--- config.mk ---
export PLATFORM = asap7
export DESIGN_NAME = fetch_stage
export DESIGN_NICKNAME = d
export VERILOG_FILES = /design/src/rtl/fetch_stage.sv
export SDC_FILE = /design/constraint.sdc
export NUM_CORES = 1
export LEC_CHECK = 0
export BUFFER_PORTS_ARGS = -buffer_cell BUFx2_ASAP7_75t_R
export CORE_ASPECT_RATIO = 0.75
export CORE_MARGIN = 1
export CORE_UTILIZATION = 59
export CORNER = TC
export DETAILED_ROUTE_END_ITERATION = 8
export GPL_ROUTABILITY_DRIVEN = 1
export PLACE_DENSITY = 0.95
export SLEW_MARGIN = 10
export SYNTH_ARGS = -nofsm -noshare
export SYNTH_HDL_FRONTEND = slang
export SYNTH_SLANG_ARGS = --single-unit
--- constraint.sdc ---
# times in ps, capacitances in fF
create_clock -name clk -period 950 [get_ports clk]
set_input_delay 0 -clock clk [delete_from_list [all_inputs] [get_ports clk]]
set_output_delay 0 -clock clk [all_outputs]
set_load 5 [all_outputs]
--- src/rtl/fetch_stage.sv ---
// Instruction-fetch stage: owns the PC, drives the I-cache read port and the IF/ID register.
// A three-state FSM tracks outstanding I-cache misses and remembers redirects that arrive during one.
module fetch_stage #(
   parameter logic [31:0] RESET_PC = 32'h0000_0000
) (
   input  logic        clk,
   input  logic        rst,
   input  logic        PCWrite,
   input  logic        IFIDWrite,
   input  logic        redirect_valid,
   input  logic [31:0] redirect_pc,
   output logic        ICACHE_ren,
   output logic [31:0] ICACHE_addr,
   input  logic        ICACHE_stall,
   input  logic [31:0] ICACHE_rdata,
   output logic [31:0] PC,
   output logic [31:0] IFID_Instr,
   output logic [31:0] IFID_PCplus4,
   output logic        IFID_Valid,
   output logic        fetch_stall,
   output logic [31:0] miss_cycles
);

   typedef enum logic [1:0] {
      RUN        = 2'd0,
      MISS       = 2'd1,
      MISS_REDIR = 2'd2
   } state_t;

   state_t      state_q, state_d;
   logic [31:0] pc_q, pc_d;
   logic [31:0] pend_pc_q, pend_pc_d;
   logic [31:0] instr_q, instr_d;
   logic [31:0] pcplus4_q, pcplus4_d;
   logic        valid_q, valid_d;
   logic [31:0] miss_q, miss_d;
   logic [31:0] pc_plus4;
   logic [31:0] redir_tgt;
   logic [31:0] pend_tgt;

   assign pc_plus4  = pc_q + 32'd4;
   assign redir_tgt = {redirect_pc[31:2], 2'b00};
   assign pend_tgt  = {pend_pc_q[31:2], 2'b00};

   always_comb begin
      state_d   = state_q;
      pc_d      = pc_q;
      pend_pc_d = pend_pc_q;
      instr_d   = instr_q;
      pcplus4_d = pcplus4_q;
      valid_d   = valid_q;
      miss_d    = miss_q;

      case (state_q)
         RUN, MISS: begin
            if (!ICACHE_stall) begin
               state_d = RUN;
               if (redirect_valid) begin
                  // A taken redirect squashes the word just fetched, even under an IF/ID hold.
                  pc_d    = redir_tgt;
                  instr_d = 32'h0;
                  valid_d = 1'b0;
               end else begin
                  if (IFIDWrite) begin
                     instr_d   = ICACHE_rdata;
                     pcplus4_d = pc_plus4;
                     valid_d   = 1'b1;
                  end
                  if (PCWrite) begin
                     pc_d = pc_plus4;
                  end
               end
            end else begin
               if (IFIDWrite) begin
                  instr_d = 32'h0;
                  valid_d = 1'b0;
               end
               if (redirect_valid) begin
                  pend_pc_d = redirect_pc;
                  state_d   = MISS_REDIR;
               end else begin
                  state_d = MISS;
               end
            end
         end
         MISS_REDIR: begin
            if (!ICACHE_stall) begin
               // The returned word belongs to the abandoned path and is dropped.
               state_d = RUN;
               instr_d = 32'h0;
               valid_d = 1'b0;
               pc_d    = redirect_valid ? redir_tgt : pend_tgt;
            end else begin
               if (IFIDWrite) begin
                  instr_d = 32'h0;
                  valid_d = 1'b0;
               end
               if (redirect_valid) begin
                  pend_pc_d = redirect_pc;
               end
            end
         end
         default: state_d = RUN;
      endcase

      if (ICACHE_ren && ICACHE_stall && (miss_q != 32'hFFFF_FFFF)) begin
         miss_d = miss_q + 32'd1;
      end
   end

   always_ff @(posedge clk) begin
      if (rst) begin
         state_q   <= RUN;
         pc_q      <= RESET_PC;
         pend_pc_q <= 32'h0;
         instr_q   <= 32'h0;
         pcplus4_q <= 32'h0;
         valid_q   <= 1'b0;
         miss_q    <= 32'h0;
      end else begin
         state_q   <= state_d;
         pc_q      <= pc_d;
         pend_pc_q <= pend_pc_d;
         instr_q   <= instr_d;
         pcplus4_q <= pcplus4_d;
         valid_q   <= valid_d;
         miss_q    <= miss_d;
      end
   end

   assign ICACHE_ren   = ~rst;
   assign ICACHE_addr  = pc_q;
   assign PC           = pc_q;
   assign IFID_Instr   = instr_q;
   assign IFID_PCplus4 = pcplus4_q;
   assign IFID_Valid   = valid_q;
   assign fetch_stall  = (state_q != RUN);
   assign miss_cycles  = miss_q;

endmodule

--- asap7_excerpts/config.mk ---
# Some lines of asap7/config.mk
# A value set with ?= is a default, which the design's own settings replace.
export DONT_USE_CELLS          = *x1p*_ASAP7* *xp*_ASAP7*
export DONT_USE_CELLS          += SDF* ICG*
export IO_PLACER_H             ?= M4
export IO_PLACER_V             ?= M5
export MIN_ROUTING_LAYER       ?= M2
export MIN_CLK_ROUTING_LAYER   ?= M4
export MAX_ROUTING_LAYER       ?= M7
--- asap7_excerpts/tech.lef ---
# Some lines of asap7/lef/asap7_tech_1x_201209.lef
LAYER M2
  TYPE ROUTING ;
  DIRECTION HORIZONTAL ;
  WIDTH 0.018 ;
  PITCH 0.045 0.036 ;
END M2
LAYER M3
  TYPE ROUTING ;
  DIRECTION VERTICAL ;
  PITCH 0.036 ;
  WIDTH 0.018 ;
END M3
LAYER M4
  TYPE ROUTING ;
  DIRECTION HORIZONTAL ;
  PITCH 0.048 ;
  WIDTH 0.024 ;
END M4
LAYER M5
  TYPE ROUTING ;
  DIRECTION VERTICAL ;
  PITCH 0.048 ;
  WIDTH 0.024 ;
END M5
LAYER M6
  TYPE ROUTING ;
  DIRECTION HORIZONTAL ;
  PITCH 0.064 ;
  WIDTH 0.032 ;
END M6
LAYER M7
  TYPE ROUTING ;
  DIRECTION VERTICAL ;
  PITCH 0.064 ;
  WIDTH 0.032 ;
  TYPE ROUTING ;
  DIRECTION VERTICAL ;
END M7
# Some lines of asap7/lef/asap7sc7p5t_28_R_1x_220121a.lef
SITE asap7sc7p5t
  CLASS CORE ;
  SIZE 0.054 BY 0.270 ;
END asap7sc7p5t
--- asap7_excerpts/setRC.tcl ---
# Some lines of asap7/setRC.tcl
# kohm/um and fF/um, for estimates until the routed wires are extracted.
set_layer_rc -layer M2 -resistance 4.62311E-02 -capacitance 1.84542E-01
set_layer_rc -layer M3 -resistance 3.63251E-02 -capacitance 1.53955E-01
set_layer_rc -layer M4 -resistance 2.03083E-02 -capacitance 1.89434E-01
set_layer_rc -layer M5 -resistance 1.93005E-02 -capacitance 1.71593E-01
set_layer_rc -layer M6 -resistance 1.18619E-02 -capacitance 1.76146E-01
set_layer_rc -layer M7 -resistance 1.25311E-02 -capacitance 1.47030E-01
set_wire_rc -signal -resistance 3.23151E-02 -capacitance 1.73323E-01
set_wire_rc -clock -resistance 5.13971E-02 -capacitance 1.44549E-01
--- asap7_excerpts/cells.lib ---
/* Excerpt of the cell library that the flow read, with its values unchanged. Cells: for some kinds
   of gate, the type with the most total area after synthesis (run 1). Some cells of the worst setup
   path after layout (run 1) are included. Some of that path's arcs have their delay table, in full.
   All files have the units and conditions of the first. Everything else is left out. */
/* asap7/lib/NLDM/asap7sc7p5t_INVBUF_RVT_TT_nldm_220122.lib.gz */
library (asap7sc7p5t_INVBUF_RVT_TT_nldm_211120) {
  delay_model : table_lookup;
  capacitive_load_unit (1,ff);
  leakage_power_unit : "1pW";
  time_unit : "1ps";
  voltage_unit : "1V";
  nom_temperature : 25;
  nom_voltage : 0.7;
  operating_conditions (PVT_0P7V_25C) {
    process : 1;
    temperature : 25;
    voltage : 0.7;
  }
  lu_table_template (delay_template_7x7_x1) {
    variable_1 : input_net_transition;
    variable_2 : total_output_net_capacitance;
  }
  cell (BUFx2_ASAP7_75t_R) {
    area : 0.0729;
    leakage_power () {
      value : 136.426;
    }
    pin (Y) {
      direction : output;
      function : "A";
    }
    pin (A) {
      direction : input;
      capacitance : 0.534279;
    }
  }
  cell (INVx1_ASAP7_75t_R) {
    area : 0.04374;
    leakage_power () {
      value : 51.1588;
    }
    pin (Y) {
      direction : output;
      function : "!A";
      timing () {
        related_pin : "A";
        timing_sense : negative_unate;
        timing_type : combinational;
        cell_fall (delay_template_7x7_x1) {
          index_1 ("5, 10, 20, 40, 80, 160, 320");
          index_2 ("0.72, 1.44, 2.88, 5.76, 11.52, 23.04, 46.08");
          values ( \
            "6.00518, 8.39622, 13.0781, 22.4237, 41.1426, 78.379, 153.031", \
            "7.71302, 10.1596, 14.8368, 24.1492, 42.761, 80.0613, 154.617", \
            "10.1061, 13.3743, 18.4017, 27.697, 46.399, 83.5346, 158.105", \
            "13.269, 17.8226, 24.5832, 35.049, 53.655, 90.7296, 165.181", \
            "17.3575, 23.7179, 33.1966, 47.1425, 68.0362, 105.158, 179.514", \
            "22.5185, 31.2389, 44.3655, 63.7283, 92.1292, 134.491, 208.906", \
            "28.6074, 40.4989, 58.5851, 85.3283, 124.678, 182.428, 267.697" \
          );
        }
      }
    }
    pin (A) {
      direction : input;
      capacitance : 0.619928;
    }
  }
}
/* asap7/lib/NLDM/asap7sc7p5t_OA_RVT_TT_nldm_211120.lib.gz */
library (asap7sc7p5t_OA_RVT_TT_nldm_211120) {
  cell (OA211x2_ASAP7_75t_R) {
    area : 0.11664;
    leakage_power () {
      value : 158.446;
    }
    pin (Y) {
      direction : output;
      function : "(A1 * B * C) + (A2 * B * C)";
    }
    pin (A1) {
      direction : input;
      capacitance : 0.488092;
    }
    pin (A2) {
      direction : input;
      capacitance : 0.516908;
    }
    pin (B) {
      direction : input;
      capacitance : 0.393812;
    }
    pin (C) {
      direction : input;
      capacitance : 0.404454;
    }
  }
}
/* asap7/lib/NLDM/asap7sc7p5t_SEQ_RVT_TT_nldm_220123.lib */
library (asap7sc7p5t_SEQ_RVT_TT_nldm_220123) {
  cell (DFFHQNx1_ASAP7_75t_R) {
    area : 0.2916;
    leakage_power () {
      value : 229.737;
    }
    pin (QN) {
      direction : output;
      function : "IQN";
    }
    pin (CLK) {
      direction : input;
      capacitance : 0.474736;
    }
    pin (D) {
      direction : input;
      capacitance : 0.558822;
    }
    ff (IQN,IQNN) {
      clocked_on : "CLK";
      next_state : "!D";
    }
  }
}
/* asap7/lib/NLDM/asap7sc7p5t_SIMPLE_RVT_TT_nldm_211120.lib.gz */
library (asap7sc7p5t_SIMPLE_RVT_TT_nldm_211120) {
  lu_table_template (delay_template_7x7_x1) {
    variable_1 : input_net_transition;
    variable_2 : total_output_net_capacitance;
  }
  cell (OR3x1_ASAP7_75t_R) {
    area : 0.08748;
    pin (Y) {
      direction : output;
      function : "(A) + (B) + (C)";
      timing () {
        related_pin : "A";
        timing_sense : positive_unate;
        timing_type : combinational;
        cell_fall (delay_template_7x7_x1) {
          index_1 ("5, 10, 20, 40, 80, 160, 320");
          index_2 ("0.72, 1.44, 2.88, 5.76, 11.52, 23.04, 46.08");
          values ( \
            "25.7458, 29.3404, 35.2803, 45.5561, 64.7056, 102.143, 176.808", \
            "26.7856, 30.3813, 36.3023, 46.604, 65.7187, 103.179, 177.828", \
            "29.6559, 33.2429, 39.1567, 49.4658, 68.614, 106.062, 180.722", \
            "35.1281, 38.7962, 44.7739, 55.0552, 74.2353, 111.694, 186.353", \
            "43.2963, 47.0516, 53.1983, 63.8639, 83.2008, 120.714, 195.362", \
            "55.0486, 59.0514, 65.3853, 75.8466, 95.5756, 133.269, 208.129", \
            "72.1277, 76.5694, 83.3569, 94.335, 113.851, 151.605, 226.904" \
          );
        }
      }
    }
    pin (A) {
      direction : input;
      capacitance : 0.591509;
    }
    pin (B) {
      direction : input;
      capacitance : 0.553062;
    }
    pin (C) {
      direction : input;
      capacitance : 0.553348;
    }
  }
}
=== Word-level counts from Yosys, hierarchy flattened ===
Index checks and enable logic that the tools add are counted.

* Equality and inequality tests: 7
* Add/sub/neg operators: 2
* Reduce and logical (&&, ||, !) cells: 11
* Multiplexer cells: 22
* Bitwise gates (word level): 3

{| class="wikitable"
|+ Operator list
! operator !! count
|-
| $mux W32 || 10
|-
| $pmux W32 S2 || 2
|-
| $add A32 B1 Y32 const B || 1
|-
| $add A32 B3 Y32 const B || 1
|-
| $ne A32 B32 Y1 const B || 1
|-
| $reduce_and A4 Y1 || 2
|-
| $mux W2 || 3
|-
| $mux W1 || 5
|-
| $ne A2 B2 Y1 const B || 2
|-
| $ne A4 B4 Y1 const B || 1
|-
| $pmux W2 S2 || 1
|-
| $reduce_bool A2 Y1 || 2
|-
| $ne A3 B3 Y1 const B || 1
|-
| $not A1 Y1 || 3
|-
| $reduce_and A3 Y1 || 1
|-
| $reduce_or A3 Y1 || 1
|-
| $eq A2 B1 Y1 const B || 1
|-
| $eq A2 B2 Y1 const B || 1
|-
| $logic_and A1 B1 Y1 || 2
|-
| $logic_not A2 Y1 || 1
|-
| $pmux W1 S2 || 1
|-
| $reduce_and A2 Y1 || 1
|-
| $reduce_or A2 Y1 || 1
|}

* Flip-flop bits (word level): 163
* Word-level logic and storage cells: 52
* Output and inout bits: 163
* Input bits: 70

=== Depth between registers and ports, before layout ===
Gate-level depths: netlist (run 1).

* Depth in word-level cells: 5
* Mapped depth: 8
* Depth with buffers taken out: 5

=== Worst setup path after synthesis (run 1) ===
No wires, ideal clock.

* Path kind: register to register
* From: register miss_q[1], in the netlist miss_cycles[1]
* To: register miss_q[25], in the netlist miss_cycles[25]
* Library setup time: 20.3 ps
* Required time: 929.7 ps
* Stages on the path, launching flop included: 8
* Arrival: 297.4 ps
* Clock period less this slack: 317.7 ps
* Path slack: 632.3 ps
* Path through: DFFHQNx1 -> OR5x1 -> BUFx3 -> OR4x1 -> BUFx6f -> OR4x1 -> OAI21x1 -> OA211x2

* Longest elaborated chain between the ends: 2
* Elaborated cells on any way between the ends: 3
* Classes of those cells: add/sub: 1; eq/ne: 1; reduce/logical: 1

{| class="wikitable"
|+ Ends and longest elaborated chain
! what !! line !! RTL
|-
| from (decl) || 36 || <nowiki>logic [31:0] miss_q, miss_d;</nowiki>
|-
| from (signal assigned) || 127 || <nowiki>miss_q <= miss_d;</nowiki>
|-
| parallel branches: the longest is 2 deep, another holds $add A32 B1 Y32 || n/a ||
|}

Several ways; the timed one is not identified.
A chain may end at the register's enable or synchronous reset.

=== Final worst setup path (run 1) ===
* From: register state_q[1]
* To: register pc_q[15], in the netlist ICACHE_addr[15]

* Longest elaborated chain between the ends: 4
* Elaborated cells on any way between the ends: 10
* Classes of those cells: eq/ne: 5; mux: 1; reduce/logical: 4

{| class="wikitable"
|+ Ends and longest elaborated chain
! what !! line !! RTL
|-
| from (decl) || 30 || <nowiki>state_t state_q, state_d;</nowiki>
|-
| from (signal assigned) || 121 || <nowiki>state_q <= state_d;</nowiki>
|-
| $eq A2 B1 Y1 or $logic_not A2 Y1 (tied branches) || 54 || <nowiki>case (state_q)</nowiki>
|-
| $reduce_or A2 Y1 || 54 ||
|-
| $ne A3 B3 Y1 (no line), or another cell as far along || n/a ||
|-
| $reduce_and A4 Y1 (no line) || n/a ||
|-
| to (signal assigned) || 122 || <nowiki>pc_q <= pc_d;</nowiki>
|-
| to (decl) || 31 || <nowiki>logic [31:0] pc_q, pc_d;</nowiki>
|}

Parallel ways exist; a longest one is shown, timed or not.

=== The excerpt's cells in the synthesized netlist (run 1) ===
{| class="wikitable"
|+ Cells by type
! cell !! count !! area of all instances (µm²)
|-
| DFFHQNx1 || 157 || 45.781
|-
| OA211x2 || 71 || 8.281
|-
| BUFx2 || 100 || 7.290
|-
| INVx1 || 149 || 6.517
|-
| OR3x1 || 53 || 4.636
|-
| other types (28) || 457 || 48.799
|-
| total || 987 || 121.306
|}

=== Cell delays on the worst setup path of the routed design (run 1) ===
Extracted parasitics: loads include the wires, and delays are computed at the effective capacitance, not at the whole load.

* Path kind: register to register
* Clock arrival at the launching flip-flop: 85.0 ps

{| class="wikitable"
|+ Arcs
! cell !! timing arc !! edge in and out !! input wire delay (ps) !! slew at the input (ps) !! load (fF) !! cell delay (ps) !! arrival at the output (ps)
|-
| DFFHQNx1 || CLK -> QN || rise -> rise || 0.0 || 16.4 || 7.19 || 82.4 || 167.4
|-
| INVx1 || A -> Y || rise -> fall || 0.6 || 75.2 || 3.83 || 36.5 || 204.5
|-
| OR3x1 || A -> Y || fall -> fall || 0.3 || 44.0 || 11.35 || 72.8 || 277.5
|-
| NAND2x1 || A -> Y || fall -> rise || 2.5 || 89.7 || 25.17 || 136.1 || 416.0
|-
| AO221x1 || C -> Y || rise -> rise || 3.0 || 243.7 || 1.29 || 56.8 || 475.8
|-
| OA211x2 || A2 -> Y || rise -> rise || 0.2 || 20.9 || 1.07 || 29.1 || 505.2
|}

* Arrival: 505.3 ps
* Required time: 1020.2 ps
* Path slack: 514.9 ps

==> results.txt, run 1 <==
- TritonCTS Buffers: 17
- The root buffer cell chosen for the clock tree is BUFx4.
- The worst setup path is launched from a flop.
* Setup crit end kind: flop
- Routed length on M2: 1020 um
- Summing all flip-flop and latch instances after layout gives 45.8 um2.
* Initial drt markers: 326
- Routability cong.: 0.589
* First-pass GRT wire length: 5000 um
- Post-Syn Area per Cell: 0.123 um2
* Post-route clock skew: 5.83 ps
- Derived from the worst setup path, the maximum achievable clock frequency is 2.30 GHz.
* Final count of negative-setup-slack endpoints: 0
- Setup total negative slack on the finished layout was measured at 0 ps.
- Summed over all layers, the global routing overflow is 0.
- In this run the remaining antenna-violating nets after routing total 0.
* Cell area power density: 3310 mW/mm2
- Worst Path Max Fanout: 30
* Seq/Total Area, Yosys: 0.377
- Count of fill cells added during filler insertion: 864
- Antenna diodes: 0
- In this run the static leakage power is 146 nW.
* Yosys reg bits: 157
- Port buffering added 224 buffers.
- The tightest min-delay check is of the in -> reg type.
- Aggregate global-route resource usage: 0.144
- The first detailed-routing pass ran for 4 iterations.
* Via count of the first global-routing pass: 10.2k
- Synthesis produced 987 cells.
- Setup repair after global routing left no endpoint under its margin.
- The largest individual stage delay along the critical path comes from the cell NAND2x1.
- Total count of max-transition violations in the final report: 0
* Data required, critical path: 1020 ps
- Delay contributed by the slowest stage of the critical path: 136 ps
- Count of vias placed by the detailed router: 11.0k
- In this run, placement finished with an instance count of 1205.
* Area enclosed by the die boundary: 268 um2
- Vias per std cell: 7.54
* Layout Area Growth over Synthesis: 28.3%
- Routed wl M4: 522 um
- The routed design has 3270 um of wire.
* Post-synth cell types: 33
* Worst-path cell chain: INVx1 -> OR3x1 -> NAND2x1 -> AO221x1 -> OA211x2
- The later pin in the worst-skew pair is clocked with a latency of 86 ps.
- Post-detailed-placement half-perimeter wirelength: 2020 um
- In this run the tightest slew margin relative to its limit is 0.227.
* CTS tree: built
* Final hold violation count: 0
- Synthesis warning total: 1
- Status: complete, no violations
- Largest vdd supply drop: 0.00329 V
- After the flow finishes, the layout carries non-filler instances totaling 1455.
* Max_cap viols: 0
- CTS H-tree depth: 4
- Period minus WS final: 435 ps
* Total I/O pin count: 233
- The number of setup buffers added after CTS is 0.
* Number of nets in the layout: 1422
* Synthesized cell area: 121 um2
* Initial core utilization: 0.604
* Clock sinks: 157
* Wire length on M3: 1570 um
- The completed layout was analyzed and its total power is 0.515 mW.
* Die span in y: 14.4 um
- In the routed design, unresolved DRC markers number 0.
- Maximum number of pins on one net before global-route repair: 86
* Transition time at the pin with the least slew margin: 247 ps
- Fraction of layout instances using a drive strength above 1: 0.491
- Counting along the longest clock path gives a buffer depth of 2.
- In the finished design, the share of the clock period the worst path needs comes to 0.458.
* Category of the most critical setup path: reg -> reg
- CTS clock-pin slew for the worst setup and hold paths: 16 ps
* Average detailed-routed wire length per instance: 2.25 um
- In the final layout, the multi-input gates occupy 61.3 um2.
- In this run the horizontal extent of the chip is 18.6 um.
- Row generation in the floorplan step produced 45 rows.
- The floorplan step defined a core boundary enclosing 201 um2.
* Worst path arrival time: 505 ps
## critical path, delay by kind of cell (launching register included)
family                 cells  cell delay [ps]
AOI/OAI and AO/OA          2               86
and+or+nand+nor            2              209
DFF                        1               82
buffers and inverters      1               37
## placed cells by master, fill, tap and decap left out, drive strengths merged
master	count
OR3	54
AOI21	12
BUF	468
OR5	10
OA21	28
NOR3	9
OA211	71
AND3	32
TIELO	6
XNOR2	10
AOI221	8
CKINVDC	2
AO222	3
OAI22	1
AOI211	6
AO21	46
INV	156
OR4	32
AO221	9
AND5	3
AO31	4
OAI21	19
AO22	36
AND4	11
AO32	8
NOR2	19
AND2	61
OA31	3
OR2	11
NAND2	70
DFFHQN	157
## metal layers
metal | vias up | global-route usage | share of wire
M1 | 4096 | - | -
M2 | 5561 | 0.314 | 0.31
M3 | 1112 | 0.288 | 0.48
M4 | 204 | 0.0552 | 0.16
M5 | 2 | 0.0453 | 0.047
M6 | 0 | 0 | 0
M7 | - | 0 | 0
## cells by family after synthesis
logic type      share of synthesized area
buf+inv                             0.117
other cells                      0.000361
flops                               0.377
xor+xnor                           0.0132
compound gates                      0.253
simple gates                        0.239
## registers in the layout (all words and copies together), names as in the netlist
signal	flops
IFID_Instr	32
ICACHE_addr	30
IFID_PCplus4	30
state_q	2
pend_pc_q	30
miss_cycles	32
IFID_Valid	1
## stage by stage
stage | instance area [um2] | hold slack (ps) | utilization | setup slack (ps)
after floorplan | 122 | 19.4 | - | 632
after global placement | 133 | 37.6 | 0.663 | 535
after detailed placement | 133 | 37.7 | 0.663 | 532
after CTS | 155 | 0.0515 | 0.774 | 529
after global routing | 156 | -0.0366 | 0.775 | 509
final | 156 | 3.54 | 0.775 | 515
## path summary, 6_finish.rpt
path                   startpoint               to  slack [ps]  depth (start not counted)
setup / recovery       state_q[1]  ICACHE_addr[15]         515                          5
hold / removal    redirect_pc[20]    pend_pc_q[20]           4                          5
setup reg to reg       state_q[1]  ICACHE_addr[15]         515                          5
hold reg to reg   miss_cycles[11]  miss_cycles[11]          58                          1
## timing repair
item	4_1_cts	5_1_grt
hold endpoints to repair	105	4
hold buffers	214	4
gates resized for setup	0	0
setup endpoints to repair	0	0
## Yosys cell counts
library cell | count | area, um2
OR5x1 | 10 | 1.17
AND4x1 | 11 | 1.12
NOR2x1 | 19 | 1.66
AOI211x1 | 6 | 1.05
XNOR2x2 | 10 | 1.60
OR3x2 | 1 | 0.102
BUFx2 | 100 | 7.29
OR4x1 | 32 | 3.27
AND2x2 | 61 | 5.34
OA31x2 | 3 | 0.656
AO221x1 | 9 | 1.31
DFFHQNx1 | 157 | 45.8
NAND2x1 | 70 | 6.12
AO31x2 | 4 | 0.933
AO21x1 | 46 | 4.02
AO222x2 | 3 | 0.525
INVx1 | 149 | 6.52
AND3x1 | 32 | 2.80
OAI22x1 | 1 | 0.146
OR3x1 | 53 | 4.64
BUFx6f | 1 | 0.146
BUFx3 | 3 | 0.262
AND5x1 | 3 | 0.350
OR2x2 | 11 | 0.962
OAI21x1 | 19 | 2.22
OA21x2 | 28 | 2.86
NOR3x1 | 9 | 1.44
TIELOx1 | 1 | 0.0437
OA211x2 | 71 | 8.28
AOI21x1 | 12 | 1.40
AOI221x1 | 8 | 1.63
AO22x1 | 36 | 4.72
AO32x1 | 8 | 0.933
## cell type report
type / count / area share
multi-input cells: 576 / 0.394
flip-flops and latches: 157 / 0.294
repair buffers: 445 / 0.209
inverters: 149 / 0.0421
clock buffers: 23 / 0.0340
well taps: 90 / 0.0169
clock inverters: 9 / 0.00881
tie cells: 6 / 0.00169
## report_power, final
part	internal, mW	switching [mW]	total, mW	leakage (nW)
Combinational	0.0414	0.0495	0.0910	101
Sequential	0.206	0.00750	0.213	34.8
Clock	0.124	0.0861	0.210	9.31
No activity file was read; power rests on OpenSTA's default activity.
==> inputs of run 2 (changes only) <==
Settings changed: ABC_AREA from default to 1, CORE_UTILIZATION 59 to 56, PLACE_DENSITY 0.95 to 0.93.
Clock period 950 ps to 420 ps, I/O delays scaled along.
==> run 2 against run 1 <==
Net effect:
- combinational power grew to 2.7 times the previous value
- register-to-register slack worse by 450 ps
- critical path type unchanged
- critical path depth is 3 higher
==> results.txt, run 2 <==
* Unrepaired setup endpoints after global routing: no
- Post-Syn Area per Cell: 0.119 um2
- DP Worst Slack: 72.7 ps
* Final Routed Wirelength: 3350 um
- Adding up every negative setup slack in the final design gives 0 ps.
- CTS built an H-tree with a depth of 4.
- Routability cong.: 0.573
- Combinational fraction of design power: 0.216
* Relative contribution of sequential cells to total power: 0.423
- Seq/Total Area, Yosys: 0.344
- Die Wd: 19.8 um
* Rel. slew slack: 0.340
* Vias per std cell: 6.99
- Pin placement for this block handled 233 I/O pins.
* Buf/Inv on CP: 1
- Number of cells in the design after placement: 1360
* Aggregate global-route resource usage: 0.133
- The die covers 304 um2.
* Initial core utilization: 0.566
- Transition time at the pin with the least slew margin: 211 ps
* Final count of negative-setup-slack endpoints: 0
- Of the total power, the clock network draws 0.361.
- Internal power comes to 0.790 mW.
- Leaving out fill and tap cells, the most frequent cell in the layout is BUFx2.
* Maximum number of pins on one net before global-route repair: 64
- The number of clock buffers added by TritonCTS is 17.
- Number of nets in the layout: 1552
- For this run, asynchronously set or reset flops after synthesis account for 0.
* Cell area power density: 6930 mW/mm2
* Critical Path Sink: miss_cycles[23]
- Antenna diodes: 0
- The run finished with clean final reports.
- TritonCTS built the clock tree.
- Startpoint types: flop
- In this run the remaining antenna-violating nets after routing total 0.
- The endpoint identified for the worst register-to-register timing path is miss_cycles[23].
* Buffers on Ports: 224
- Clock latency on the worst-skew pair: 87 ps
- CTS clock-pin slew for the worst setup and hold paths: 18 ps
- Synthesis warning total: 1
* Hold Crit Class: in -> reg
- DFFHQNx1 takes more of the synthesized area than any other cell.
* CP dominant cell by count: NOR2x2
* Yosys reg bits: 157
- Die span in y: 15.4 um
- Overall power consumption after layout is estimated at 1.16 mW.
* Clock Root Buffer: BUFx4
- Clock sinks: 157
- The largest single stage delay on the critical path is 77 ps.
- In this run the deepest clock path goes through 2 buffers.
* Worst-path cell chain: NOR2x2 -> NAND2x2 -> NOR3x2 -> NAND3x1 -> AOI21x1 -> BUFx6f -> OAI21x1 -> NOR2x2
* Max_cap viols: 0
- Final hold violation count: 0
* Top delay family on crit path: simple AND/OR/NAND/NOR gates
- Dividing the final minimum period by the clock period gives 0.848.
* Category of the most critical setup path: reg -> reg
- After the first detailed-routing iteration, the DRC count stood at 287.
- Worst Path Max Fanout: 18
- Once layout is complete, the utilization of the core stands at 0.711.
- Switching fraction of total power: 0.318
* Register-to-register setup slack: 64 ps
* Fraction of layout instances using a drive strength above 1: 0.466
- The critical path runs through a total of 8 cells.
- The number of global-route vias before repair was 10.2k.
* Data required, critical path: 498 ps
* Worst path arrival time: 434 ps
- After the flow finishes, the layout carries non-filler instances totaling 1593.
- Post-route clock skew: 7.51 ps
* Setup WS post-layout: 63.7 ps
- The worst-case IR drop observed on VDD is 0.00362 V.
- After floorplanning, the core was sized to cover 235 um2.
- Area occupied by multi-input gates: 72.7 um2
* Count of fill cells added during filler insertion: 971
- The most common cell in the synthesized netlist is INVx1.
- Most used flip-flop cell after synthesis: DFFHQNx1
* Period minus WS final: 356 ps
- Layout Area Growth over Synthesis: 25.6%
- Top cell type's share of synthesized area: 0.344
- Ranked by total cell area, the synthesized netlist is headed by DFFHQNx1 (34%), NAND2x1 (9.4%), AOI21x1 (6.0%).
- After detailed routing, the number of remaining DRC violations is 0.
- Count of TritonRoute iterations in the first routing pass: 6
* Average detailed-routed wire length per instance: 2.11 um
- FF/Latch Area: 45.8 um2
- STA classifies the critical path endpoint as a flop.
* First-pass GRT wire length: 5140 um
* Cell with the largest stage delay on the worst path: DFFHQNx1
- Count of vias placed by the detailed router: 11.1k
* Fmax: 2.81 GHz
- Leakage dissipation: 152 nW
- In the layout the commonest cells are BUFx2 (426), DFFHQNx1 (157), INVx1 (157).
* Net switching power: 0.368 mW
* Post-detailed-placement half-perimeter wirelength: 2190 um
- After technology mapping, the gate count stands at 1116.
- After synthesis the cells add up to 133 um2.
* Overall overflow remaining after global route: 0
- Total number of placement rows: 49
* Post-synth top cells: INVx1 (158), DFFHQNx1 (157), NAND2x1 (143), BUFx2 (89), AO21x1 (83)
- Post-synth cell types: 32
* Total count of max-transition violations in the final report: 0
* Launch instance of the worst register-to-register path: miss_cycles[0]
* CP startpoint: miss_cycles[0]
- Post-CTS Setup Repair Bufs: 0
- For the worst flop-to-flop path, the logic depth is 8.
run 2: changes by cell type in the layout (fill, tap and decap cells not counted), moves of 30 or more:
cell	previous run	this run
NAND2x1	70	143
NOR2x1	19	81
AOI21x1	12	69
OR3x1	53	9
AO21x1	46	83
AO22x1	36	0
XOR2x2	0	32
OR4x1	32	2
run 2: through the flow:
stage / instance area [um2] / hold WS, ps
finish: 167 / 0.923
global route: 167 / 0.169
CTS: 167 / 0.120
detailed placement: 146 / 32.4
global placement: 146 / 31.9
floorplan: 133 / 10.6
run 2: routing by layer:
layer  wire length [um]  vias to the layer above  global-route usage
M4                  461                      148              0.0475
M2                 1190                     5844               0.303
M7                    2                        -            0.000957
M6                    4                        2             0.00167
M1                    -                     4245                   -
M5                  109                        2              0.0318
M3                 1580                      901               0.262
run 2: worst min path at each step:
stage | start | to | slack [ps] | cells after the start
floorplan | redirect_pc[4] | ICACHE_addr[4] | 11 | 2
global placement | redirect_pc[4] | ICACHE_addr[4] | 32 | 3
CTS | ICACHE_rdata[12] | IFID_Instr[12] | 0.1 | 6
global route | ICACHE_rdata[12] | IFID_Instr[12] | 0.2 | 6
detailed placement | redirect_pc[4] | ICACHE_addr[4] | 32 | 3
finish | IFIDWrite | IFID_PCplus4[7] | 0.9 | 4
run 2: tightest hold or removal path: cells and delay by family:
kind / cells / cell delay [ps]
buf+inv: 2 / 51
simple gates: 1 / 28
compound gates: 1 / 19
run 2: timing repair:
| action | in CTS | in global routing |
|---|---|---|
| setup endpoints to repair | 0 | 0 |
| resized for setup | 0 | 0 |
| hold buffers | 198 | 3 |
| hold endpoints to repair | 110 | 3 |
run 2: kinds of logic (layout without fill, tap and decap cells):
family | Yosys count | count (layout) | synth area share
and+or+nand+nor | 376 | 376 | 0.271
AOI/OAI and AO/OA | 294 | 294 | 0.237
buffers and inverters | 256 | 630 | 0.109
DFF | 157 | 157 | 0.344
xor gates and xnor gates | 32 | 32 | 0.0385
other | 1 | 6 | 0.000329
run 2: cell type report:
class,count,area share
multi-input combinational,702,0.435
sequential,157,0.274
timing repair buffer,438,0.193
inverter,160,0.0423
clock buffer,19,0.0232
tap,98,0.0171
clock inverter,13,0.0135
tie,6,0.00157
run 2: power groups by stage:
stage	logic (mW)	registers, mW	clock network, mW
after floorplan	0.174	0.502	0
after global placement	0.211	0.505	0
after detailed placement	0.213	0.505	0
after CTS	0.245	0.490	0.420
after global routing	0.258	0.491	0.433
final	0.250	0.490	0.418
==> inputs of run 3 (changes only) <==
Clock period 420 ps to 350 ps, I/O delays scaled along.
==> run 3 against run 2 <==
Net effect:
- non-clock buffer count rose by 31
- global-route usage is 0.26 points higher
- combinational power up 23%
- fmax grew 6.2%
- final cell count rose by 1.9%
- core utilization rose by 1.1 points
==> results.txt, run 3 (synthesis gave the netlist of run 2 again) <==
* Most common cell after layout, fill and taps aside: BUFx2
- Walking the worst path, the cells encountered are NOR2x2 -> NAND2x2 -> NOR3x2 -> NAND3x1 -> AOI21x1 -> BUFx6f -> NAND2x1 -> OAI21x1.
* Hold Crit Class: in -> reg
- Cell with the largest stage delay on the worst path: DFFHQNx1
- Smallest hold slack: 5.96 ps
* Number of stages on the worst hold path: 6
* Number of nets in the layout: 1583
- Relative contribution of sequential cells to total power: 0.410
- Setup repair after global routing left no endpoint under its margin.
* Fraction of layout instances using a drive strength above 1: 0.477
- Input and output buffers added on the ports amount to 224.
- The final count of hold timing violations is 0.
* Initial core utilization: 0.566
- Combinational fraction of design power: 0.213
- Clock Root Buffer: BUFx4
* Total I/O pin count: 233
* Launch instance of the worst register-to-register path: miss_cycles[0]
- Count of TritonRoute iterations in the first routing pass: 4
- The tool flagged a number of max-cap violations equal to 0.
- Dividing the detail-routed wire length by the instance count gives 2.16 um.
* Routability cong.: 0.577
* Final Routed Wirelength: 3500 um
* Net switching power: 0.436 mW
- Of the available clock period, the critical path in the final layout requires 0.958.
- Post-detailed-placement half-perimeter wirelength: 2240 um
* Cell area power density: 8460 mW/mm2
- Initial drt markers: 287
* Leakage dissipation: 155 nW
- Total number of placement rows: 49
- Final count of negative-setup-slack endpoints: 0
- The share of total power dissipated in the clock network is 0.377.
- Subtracting the final worst setup slack from the clock period gives 335 ps.
- The floorplan step defined a die boundary enclosing 304 um2.
* Data required, critical path: 427 ps
* Floorplan Core Area: 235 um2
* Count of vias placed by the detailed router: 11.3k
- Setup crit end kind: flop
- R2R cell count: 8
- After detailed routing, the number of remaining DRC violations is 0.
* FF/Latch Area: 45.8 um2
* Routed length on M2: 1200 um
- For this run, the number of standard cells in the final layout without fillers is 1624.
- Maximum count of clock buffers along a single path: 2
* Via count of the first global-routing pass: 10.3k
- The detailed router used layers up to and including M6.
- Clock sinks: 157
- Fmax: 2.98 GHz
* Die Wd: 19.8 um
* CP startpoint: miss_cycles[0]
* Worst Path Max Fanout: 28
* Largest vdd supply drop: 0.00469 V
- CTS clock-pin slew for the worst setup and hold paths: 19 ps
- In this run, CTS created clock tree buffers numbering 17.
* Maximum number of pins on one net before global-route repair: 61
* Post-route clock skew: 10.5 ps
- The flow ran to the end, and the final reports show no timing, DRC or antenna violations.
- From synthesis to final layout, the design area changed by 27.6%.
* Switching fraction of total power: 0.304
- Post-layout total power: 1.44 mW
* Finished layout cell area: 170 um2
- Transition time at the pin with the least slew margin: 210 ps
- CTS tree: built
- Across all register-to-register paths, the minimum setup slack is 15 ps.
- Rel. slew slack: 0.345
- Area occupied by multi-input gates: 72.7 um2
- In the final timing run, aggregate negative setup slack is 0 ps.
* First-pass GRT wire length: 5210 um
- Category of the most critical setup path: reg -> reg
* End of the worst register-to-register path: miss_cycles[11]
- Delay contributed by the slowest stage of the critical path: 78 ps
- Dividing the detail-routed via count by the number of cells gives 6.96.
- CTS H-tree depth: 4
- Min-delay src: ICACHE_rdata[11]
- In the detailed route, the total length drawn on M3 is 1650 um.
- Fill cells in the final layout number 1024.
- Number of cells in the design after placement: 1367
- Power Internal: 1.00 mW
- STA classifies the critical path startpoint as a flop.
- Sink of the worst hold path: IFID_Instr[11]
- Overall overflow remaining after global route: 0
- Clock latency on the worst-skew pair: 90 ps
- DP Area: 147 um2
- The total count of max-transition violations in the final report is 0.
* Worst path arrival time: 412 ps
- Routed Antenna Nets: 0
* Aggregate global-route resource usage: 0.135
- Routed wl M4: 509 um
- The number of antenna diodes in the final layout is 0.
- Die span in y: 15.4 um
* Most frequent cells in the layout: BUFx2 (449), DFFHQNx1 (157), INVx1 (157)
-- run 3: changes by cell type in the layout (fill, tap and decap cells not counted) --
cell and change:
BUFx2 +23, BUFx3 +5, BUFx10 +2, BUFx6f +2, CKINVDCx5p33 -2, BUFx24 +1, BUFx4f +1, CKINVDCx6p67 +1
CKINVDCx8 -1, INVx8 -1
-- run 3: cell type report --
class	instances	area share
tie	6	0.00155
multi-input combinational	702	0.428
inverter	160	0.0416
tap	98	0.0168
clock inverter	10	0.00884
timing repair buffer	469	0.205
clock buffer	22	0.0281
sequential	157	0.270
-- run 3: how the worst max path moves through the flow --
stage / slack (ps) / end
floorplan: 43 / miss_cycles[23]
global placement: 35 / ICACHE_addr[24]
detailed placement: 28 / ICACHE_addr[24]
CTS: 27 / miss_cycles[11]
global route: 3 / miss_cycles[11]
finish: 15 / miss_cycles[11]
-- run 3: what timing repair did --
item | in CTS | in global routing
hold endpoints to repair | 118 | 28
setup buffers | 0 | 0
gates resized for setup | 0 | 0
hold buffers | 197 | 28
-- run 3: stage by stage --
step                      worst slack (ps)  utilization
after detailed placement              28.0        0.626
after global placement                35.2        0.626
after floorplan                       43.0            -
after CTS                             27.0        0.714
after global routing                  3.31        0.722
final                                 14.6        0.722
-- run 3: critical path: cells and delay by family (launching register included) --
family                 cells  cell delay [ps]
buffers and inverters      1               36
AND/OR/NAND/NOR            5              167
AO/OA/AOI/OAI              2               30
flip-flops                 1               78
-- run 3: layer usage --
layer,vias up,global-route usage
M1,4307,-
M2,5880,0.309
M3,956,0.264
M4,152,0.0492
M5,2,0.0368
M6,0,0
M7,-,0
-- run 3: power groups by stage --
stage	logic, mW	clock network (mW)	registers, mW
after floorplan	0.208	0	0.603
after global placement	0.254	0	0.606
after detailed placement	0.257	0	0.606
after CTS	0.295	0.541	0.589
after global routing	0.317	0.559	0.590
final	0.307	0.542	0.589
